===== src/rtl/descrambler_if.sv =====
// Handshake bundle for the descrambler: data in, seed in, data out.
// Master drives offers and reads; slave is the descrambler itself.
interface descrambler_if;
  logic [3:0] in_data;
  logic       in_en;
  logic       in_rdy;
  logic [3:0] seed_data;
  logic       seed_en;
  logic       seed_rdy;
  logic       out_en;
  logic [3:0] out_data;
  logic       out_rdy;

  modport master (
    output in_data,
    output in_en,
    input  in_rdy,
    output seed_data,
    output seed_en,
    input  seed_rdy,
    output out_en,
    input  out_data,
    input  out_rdy
  );

  modport slave (
    input  in_data,
    input  in_en,
    output in_rdy,
    input  seed_data,
    input  seed_en,
    output seed_rdy,
    input  out_en,
    output out_data,
    output out_rdy
  );
endinterface


===== src/rtl/descrambler.sv =====
// Additive LFSR (x^4+x^3+1) descrambler on 4-bit words with a
// show-ahead output FIFO decoupling the consumer from the input stream.
module descrambler #(
  parameter int DEPTH = 4
) (
  input logic          CLK,
  input logic          RST_N,
  descrambler_if.slave bus
);

  localparam int AW = (DEPTH > 1) ? $clog2(DEPTH) : 1;
  localparam logic [AW:0]   FULL = DEPTH[AW:0];
  localparam logic [AW:0]   C1   = 1;
  localparam logic [AW-1:0] P1   = 1;

  typedef enum logic {
    WAIT_SEED = 1'b0,
    RUN       = 1'b1
  } state_t;

  state_t      r_state;
  state_t      w_state_nx;

  logic [3:0]    r_s;
  logic [3:0]    w_s_nx;
  logic [AW:0]   r_count;
  logic [AW-1:0] r_wptr;
  logic [AW-1:0] r_rptr;
  logic [3:0]    r_mem [DEPTH];
  logic          r_seed_rdy;

  logic w_in_rdy;
  logic w_out_rdy;
  logic w_wr;
  logic w_rd;
  logic w_seed;

  // Four serial steps; the key word used before them is the state itself.
  function automatic logic [3:0] lfsr4(input logic [3:0] s);
    logic [3:0] t;
    t = s;
    for (int k = 0; k < 4; k++) begin
      t = {t[2:0], t[3] ^ t[2]};
    end
    return t;
  endfunction

  assign w_seed = bus.seed_en & r_seed_rdy;
  assign w_wr   = bus.in_en & w_in_rdy;
  assign w_rd   = bus.out_en & w_out_rdy;

  always_ff @(posedge CLK or negedge RST_N) begin
    if (!RST_N) begin
      r_state <= WAIT_SEED;
    end else begin
      r_state <= w_state_nx;
    end
  end

  always_comb begin
    w_state_nx = r_state;
    unique case (1'b1)
      w_seed:  w_state_nx = RUN;
      default: w_state_nx = r_state;
    endcase
  end

  always_comb begin
    w_in_rdy  = 1'b0;
    w_out_rdy = 1'b0;
    w_in_rdy  = (r_state == RUN) &&
                (r_count < FULL) &&
                !bus.seed_en;
    w_out_rdy = (r_count != '0);
  end

  always_ff @(posedge CLK or negedge RST_N) begin
    if (!RST_N) begin
      r_seed_rdy <= 1'b0;
    end else begin
      r_seed_rdy <= 1'b1;
    end
  end

  // An all-zero seed would lock the LFSR, so it is replaced by 0001.
  always_comb begin
    w_s_nx = r_s;
    unique case (1'b1)
      w_seed: begin
        w_s_nx = (bus.seed_data == 4'b0000) ?
                 4'b0001 : bus.seed_data;
      end
      w_wr:    w_s_nx = lfsr4(r_s);
      default: w_s_nx = r_s;
    endcase
  end

  always_ff @(posedge CLK or negedge RST_N) begin
    if (!RST_N) begin
      r_s <= 4'b0001;
    end else begin
      r_s <= w_s_nx;
    end
  end

  always_ff @(posedge CLK or negedge RST_N) begin
    if (!RST_N) begin
      for (int i = 0; i < DEPTH; i++) begin
        r_mem[i] <= 4'b0000;
      end
    end else if (w_wr) begin
      r_mem[r_wptr] <= bus.in_data ^ r_s;
    end
  end

  always_ff @(posedge CLK or negedge RST_N) begin
    if (!RST_N) begin
      r_wptr <= '0;
      r_rptr <= '0;
    end else begin
      if (w_wr) r_wptr <= r_wptr + P1;
      if (w_rd) r_rptr <= r_rptr + P1;
    end
  end

  always_ff @(posedge CLK or negedge RST_N) begin
    if (!RST_N) begin
      r_count <= '0;
    end else begin
      case ({w_wr, w_rd})
        2'b10:   r_count <= r_count + C1;
        2'b01:   r_count <= r_count - C1;
        default: r_count <= r_count;
      endcase
    end
  end

  assign bus.in_rdy   = w_in_rdy;
  assign bus.seed_rdy = r_seed_rdy;
  assign bus.out_rdy  = w_out_rdy;
  assign bus.out_data = w_out_rdy ? r_mem[r_rptr] : 4'b0000;

endmodule

===== src/flat_wrapper.sv =====
// flat-port wrapper written by rule: the top's interface ports become plain ports
module descrambler_flat 
#(
  parameter int DEPTH = 4
)
  (CLK, RST_N, bus_in_data, bus_in_en, bus_in_rdy, bus_seed_data, bus_seed_en, bus_seed_rdy, bus_out_en, bus_out_data, bus_out_rdy);
  descrambler_if bus_i ();
  input logic CLK;
  input logic RST_N;
  input wire logic [$bits(bus_i.in_data)-1:0] bus_in_data;
  input wire logic [$bits(bus_i.in_en)-1:0] bus_in_en;
  output wire logic [$bits(bus_i.in_rdy)-1:0] bus_in_rdy;
  input wire logic [$bits(bus_i.seed_data)-1:0] bus_seed_data;
  input wire logic [$bits(bus_i.seed_en)-1:0] bus_seed_en;
  output wire logic [$bits(bus_i.seed_rdy)-1:0] bus_seed_rdy;
  input wire logic [$bits(bus_i.out_en)-1:0] bus_out_en;
  output wire logic [$bits(bus_i.out_data)-1:0] bus_out_data;
  output wire logic [$bits(bus_i.out_rdy)-1:0] bus_out_rdy;
  assign bus_i.in_data = bus_in_data;
  assign bus_i.in_en = bus_in_en;
  assign bus_in_rdy = bus_i.in_rdy;
  assign bus_i.seed_data = bus_seed_data;
  assign bus_i.seed_en = bus_seed_en;
  assign bus_seed_rdy = bus_i.seed_rdy;
  assign bus_i.out_en = bus_out_en;
  assign bus_out_data = bus_i.out_data;
  assign bus_out_rdy = bus_i.out_rdy;
  descrambler #(.DEPTH(DEPTH)) u_core (.CLK(CLK), .RST_N(RST_N), .bus(bus_i));
endmodule

===== config.mk =====
export PLATFORM = asap7
export DESIGN_NAME = descrambler_flat
export DESIGN_NICKNAME = d
export VERILOG_FILES = /design/src/rtl/descrambler_if.sv /design/src/rtl/descrambler.sv /design/src/flat_wrapper.sv
export SDC_FILE = /design/constraint.sdc
export NUM_CORES = 1
export LEC_CHECK = 0
export BUFFER_PORTS_ARGS = -buffer_cell BUFx2_ASAP7_75t_R
export CAP_MARGIN = 20
export CORE_ASPECT_RATIO = 0.6
export CORE_MARGIN = 0.75
export CORE_UTILIZATION = 30
export CORNER = TC
export DETAILED_ROUTE_END_ITERATION = 8
export PLACE_DENSITY_LB_ADDON = 0.25
export SLEW_MARGIN = 20
export SYNTH_ARGS = -nofsm -noshare
export SYNTH_HDL_FRONTEND = slang
export SYNTH_SLANG_ARGS = --single-unit

===== constraint.sdc =====
# times in ps, capacitances in fF
create_clock -name CLK -period 260 [get_ports CLK]
set_input_delay 39 -clock CLK [delete_from_list [all_inputs] [get_ports CLK]]
set_output_delay 39 -clock CLK [all_outputs]
set_load 3 [all_outputs]

# Word level (Yosys, flattened, before mapping)
# Cells that the tools add are included.
word_totals:
  reg_bits: 29
  inputBits: 13
  output_inout_bits: 7
op_classes:
  n_addsub: 4
  magnitude_cmp: 4
  n_eq_ne: 2
  muxes: 10
  bitwise_logic: 10
  n_reduce_logical: 8
ops:
  columns: ["op", "n"]
  rows:
  - ["two-way mux 4 bit", 5]
  - ["bitwise mux 16 bit", 1]
  - ["binary-select mux 4 bit (select 2 bit)", 1]
  - ["demux 4 bit (select 2 bit)", 1]
  - ["one-hot mux 4 bit (2 select lines)", 1]
  - ["greater-or-equal comparator 3 bit, second input constant", 2]
  - ["inverter 2 -> 3 bit", 2]
  - ["one-hot mux 3 bit (2 select lines)", 1]
  - ["adder 2 x 1 -> 2 bit, second input constant", 2]
  - ["zero test 4 bit", 1]
  - ["nonzero test 2 bit", 2]
  - ["bitwise XOR 1 bit", 4]
  - ["bitwise XOR 4 bit", 1]
  - ["adder 3 x 1 -> 3 bit, second input constant", 1]
  - ["AND 1 bit", 3]
  - ["logical AND 1 bit", 3]
  - ["< comparator 3 x 1 -> 1 bit, second input constant", 1]
  - ["< comparator 3 bit, second input constant", 1]
  - ["nonzero test 3 bit", 1]
  - ["subtractor 3 x 1 -> 3 bit, second input constant", 1]
  - ["== test 2 x 1 -> 1 bit, second input constant", 1]
  - ["== test 2 bit, second input constant", 1]
  - ["zero test 1 bit", 1]

# Longest topological paths before layout
logic_depth:
  depth_word: 6
  mapped_depth: 6

# Worst setup path before layout
# No wires, ideal clock.
synth_timing:
  kind: "reg-to-reg"
  from: "register u_core.r_count[2]"
  to: "register u_core.r_mem[6] (netlist bit)"
  setup_time_ps: 27.5
  arrival_ps: 212.8
  required_time_ps: 232.5
  path_slack_ps: 19.7
  stages_incl_launch_ff: 7
  n_path_buf: 2
  synth_period_minus_slack_ps: 240.3
  cell_sequence: "DFFASRHQNx1 -> BUFx6f -> INVx2 -> OR4x2 -> BUFx6f -> OR4x1 -> OAI21x1"
synth_between:
  elab_chain_len: 4
synth_lines:
  columns: ["element", "line", "text"]
  rows:
  - ["start: declaration", "descrambler.sv:26", "logic [AW:0] r_count;"]
  - ["start signal: assignment", "descrambler.sv:131", "2'b10: r_count <= r_count + C1;"]
  - ["start signal: assignment", "descrambler.sv:132", "2'b01: r_count <= r_count - C1;"]
  - ["start signal: assignment", "descrambler.sv:133", "default: r_count <= r_count;"]
  - ["< comparator 3 bit", "descrambler.sv:72", "(r_count < FULL) &&"]
  - ["logical AND 1 bit", "descrambler.sv:71", "w_in_rdy = (r_state == RUN) &&"]
  - ["logical AND 1 bit", "descrambler.sv:72", null]
  - ["AND 1 bit", "descrambler.sv:49", "assign w_wr = bus.in_en & w_in_rdy;"]
  - ["end signal: indexed assignment", "descrambler.sv:112", "r_mem[r_wptr] <= bus.in_data ^ r_s;"]
  - ["end: declaration", "descrambler.sv:29", "logic [3:0] r_mem [DEPTH];"]
# No other way between the ends.
# A chain may end at the register's enable or synchronous reset.

# Worst setup path in the final report
layout_timing:
  from: "register u_core.r_rptr[0]"
  to: "output bus_out_data[3]"
layout_between:
  elab_chain_len: 5
layout_lines:
  columns: ["element", "line", "text"]
  rows:
  - ["start: declaration", "descrambler.sv:28", "logic [AW-1:0] r_rptr;"]
  - ["start signal: assignment", "descrambler.sv:122", "if (w_rd) r_rptr <= r_rptr + P1;"]
  - ["inverter 2 -> 3 bit (not written as such)", "descrambler.sv:141", "assign bus.out_data = w_out_rdy ? r_mem[r_rptr] : 4'b0000;"]
  - ["binary-select mux 4 bit (select 2 bit)", "descrambler.sv:141", null]
  - ["two-way mux 4 bit (not written as such) (2 in a row)", "descrambler.sv:141", null]
  - ["two-way mux 4 bit", "descrambler.sv:141", null]
  - ["end: declaration", "flat_wrapper.sv:17", "output wire logic [$bits(bus_i.out_data)-1:0] bus_out_data;"]
# No other way between the ends. The select of a mux whose other input is x is not followed.

==> reports/metrics.cfg <==
[global_routing]
grt_max_degree=19
grt_pass1_wl_um=765
track_usage_pct=5.95
overflow=0
grt_pass1_vias=1522

[placement]
place_congestion=0.536
io_buffers=19
placed_cells=257
hpwl_um=375

[cts]
cts_buffer_depth=2
htree_levels=2
clk_pin_slew_ps=19
clock_latency_ps=55
cts.sinks=29
cts_inserted_buffers=5
cts_tree=built
clockRootBuffer=BUFx4

[sta]
fin_ws_ps=-17.2
whs_ps=7.26
worstMarginPinSlew_ps=105
period_share_pct=107
relSlewSlack_pct=67.1
fmax_mhz=3610
rsz0062_at_grt=yes
fin_crit_ps=277
drv_slew=0
setup_viol=4
final-hold-violation-count=0
finClkSkew_ps=3.48

[yosys]
synth_area_per_cell_um2=0.149
yosys.cell_count.top_type=DFFASRHQNx1
synth_top_area_share_pct=46.0
ys_seq_area_share_pct=46.0
ys_seq_elements=29
synth_area_um2=23.9
yosysTopAreaCell=DFFASRHQNx1
synth_cells=160
yosys_warnings=1
netlist_top_cells_count=29 x DFFASRHQNx1, 21 x INVx1, 12 x NAND2x1, 12 x OA211x2, 9 x OAI21x1
synthDistinctLibCells=31
synth_area_leaders=DFFASRHQNx1 46%, OA211x2 5.9%, NAND2x1 4.4%
synthArstFlopShare_pct=100
synth_flop_cell=DFFASRHQNx1

[die]
ios=20
die-height_um=8.42
coreArea_um2=77.6
rows=25
dieArea_um2=110
die_w_um=13.0
start_util_pct=30.8

[critical_path]
crit_buf_inv=2
critPathTopFamily=compound AO/OA/AOI/OAI gates
r2r_end=u_core.r_mem[15]$_DFFE_PN0P_
critPathKind=reg -> out
cp.required_ps=221
critPathMaxFanout=17
setup.worst_path.end_class=output pin
worstReg2RegStart=u_core.r_count[2]$_DFFE_PN0P_
crit_path_top_delay_cell=DFFASRHQNx1
crit_start=u_core.r_rptr[0]$_DFFE_PN0P_
critPathMostFrequentCell=BUFx6f
start_kind=register
worstRegToRegCells=5
r2r_slack_ps=10
path_cells=BUFx6f, NAND2x1, OA211x2, OA21x2, BUFx6f
cpPeakStageDelay_ps=60
worstPathArrival_ps=238

[route]
first_pass_iters=3
vias=1687
wl_per_cell_um=1.84
drtIter0Drc=27
vias_per_cell=6.32
drc=0
routed_wl_um=490
drtAntennaViolNets=0

[power]
p_leak_nw=19.1
vdd_drop_max_uv=4760
power_density_nw_per_um2=24900

[layout]
antennaDiodeCount=0
final_cells=267
drive_gt1_share_pct=33.6
area_delta_synth_final_pct=23.1
final_nets=230

[hold_path]
hold_path_class=in -> async

[status]
violations=setup timing
status=finished with violations

[run]
max_cap_violations=0

==> cell type report <==
| type | instances | area (um^2) |
|---|---|---|
| fillers | 413 | 48.2 |
| multi-input cells | 100 | 11.3 |
| flip-flops and latches | 29 | 11.0 |
| repair buffers | 29 | 2.60 |
| well taps | 50 | 1.46 |
| tie cells | 30 | 1.31 |
| inverters | 22 | 0.991 |
| clock buffers | 6 | 0.714 |
| clock inverters | 1 | 0.0729 |
==> through the flow <==
step,instance area (um^2),TNS [ps],setup slack [ps],power (mW),utilization (%)
floorplan,25.2,0,19.7,0.533,-
global placement,27.9,0,21.6,0.598,35.9
detailed placement,27.9,0,16.9,0.599,35.9
CTS,29.2,-67.9,-17.1,0.729,37.6
global route,29.4,-98.0,-25.0,0.763,37.9
finish,29.4,-66.7,-17.2,0.733,37.9
==> how the worst max path moves through the flow <==
stage / to / slack, ps / depth (start not counted)
2_1_floorplan: u_core.r_mem[6]$_DFFE_PN0P_ / 20 / 6
3_3_place_gp: u_core.r_mem[14]$_DFFE_PN0P_ / 22 / 4
3_5_place_dp: u_core.r_mem[15]$_DFFE_PN0P_ / 17 / 4
4_1_cts: bus_out_data[1] / -17 / 5
5_1_grt: bus_out_data[0] / -25 / 5
6_report: bus_out_data[3] / -17 / 5
==> repair_timing <==
action / CTS / global route
gates resized for setup: 12 / 1
endpoints found under the setup margin: 5 / 5
setup buffers: 1 / 1
hold buffers: 1 / 0
hold endpoints to repair: 15 / 0
==> layout by cell type (no fill, tap or decap), drive strengths merged <==
cell type,n
BUF,35
TIEHI,30
DFFASRHQN,29
INV,23
NAND2,12
OA211,12
OAI21,9
OR4,9
AOI21,8
AND3,7
XNOR2,6
XOR2,5
AND4,5
OA21,4
OR3,4
OR2,4
AND2,2
AO32,2
NOR2,2
AO21,2
NAND3,1
AND5,1
AO221,1
AOI211,1
OA22,1
OAI22,1
AOI22,1
==> registers in the layout (all words and copies together) (netlist names) <==
signal,flops
u_core.r_mem,16
u_core.r_s,4
u_core.r_count,3
u_core.r_rptr,2
u_core.r_wptr,2
u_core.bus.seed_rdy,1
u_core.r_state,1
==> cells by family after synthesis <==
kind of cell,count (synthesis),share of synthesized area (%)
and+or+nand+nor,47,18.5
AOI/OAI and AO/OA,42,20.7
buffers and inverters,30,7.13
DFF,29,46.0
xor gates and xnor gates,11,7.44
other,1,0.183
==> power by group <==
part | internal [mW] | switching, mW | total [mW]
clock | 0.0523 | 0.0473 | 0.0996
combinational | 0.192 | 0.166 | 0.358
sequential | 0.212 | 0.0634 | 0.275
total | 0.456 | 0.277 | 0.733
==> layer usage <==
metal  vias to the layer above  routed length [um]  track usage, %
M1                         635                   -               -
M2                         954                 255            15.9
M3                          87                 188            8.89
M4                          11                  37            2.85
M5                           0                   9            1.76
M6                           0                   0               0
M7                           -                   0               0
No activity file was read; power rests on OpenSTA's default activity.
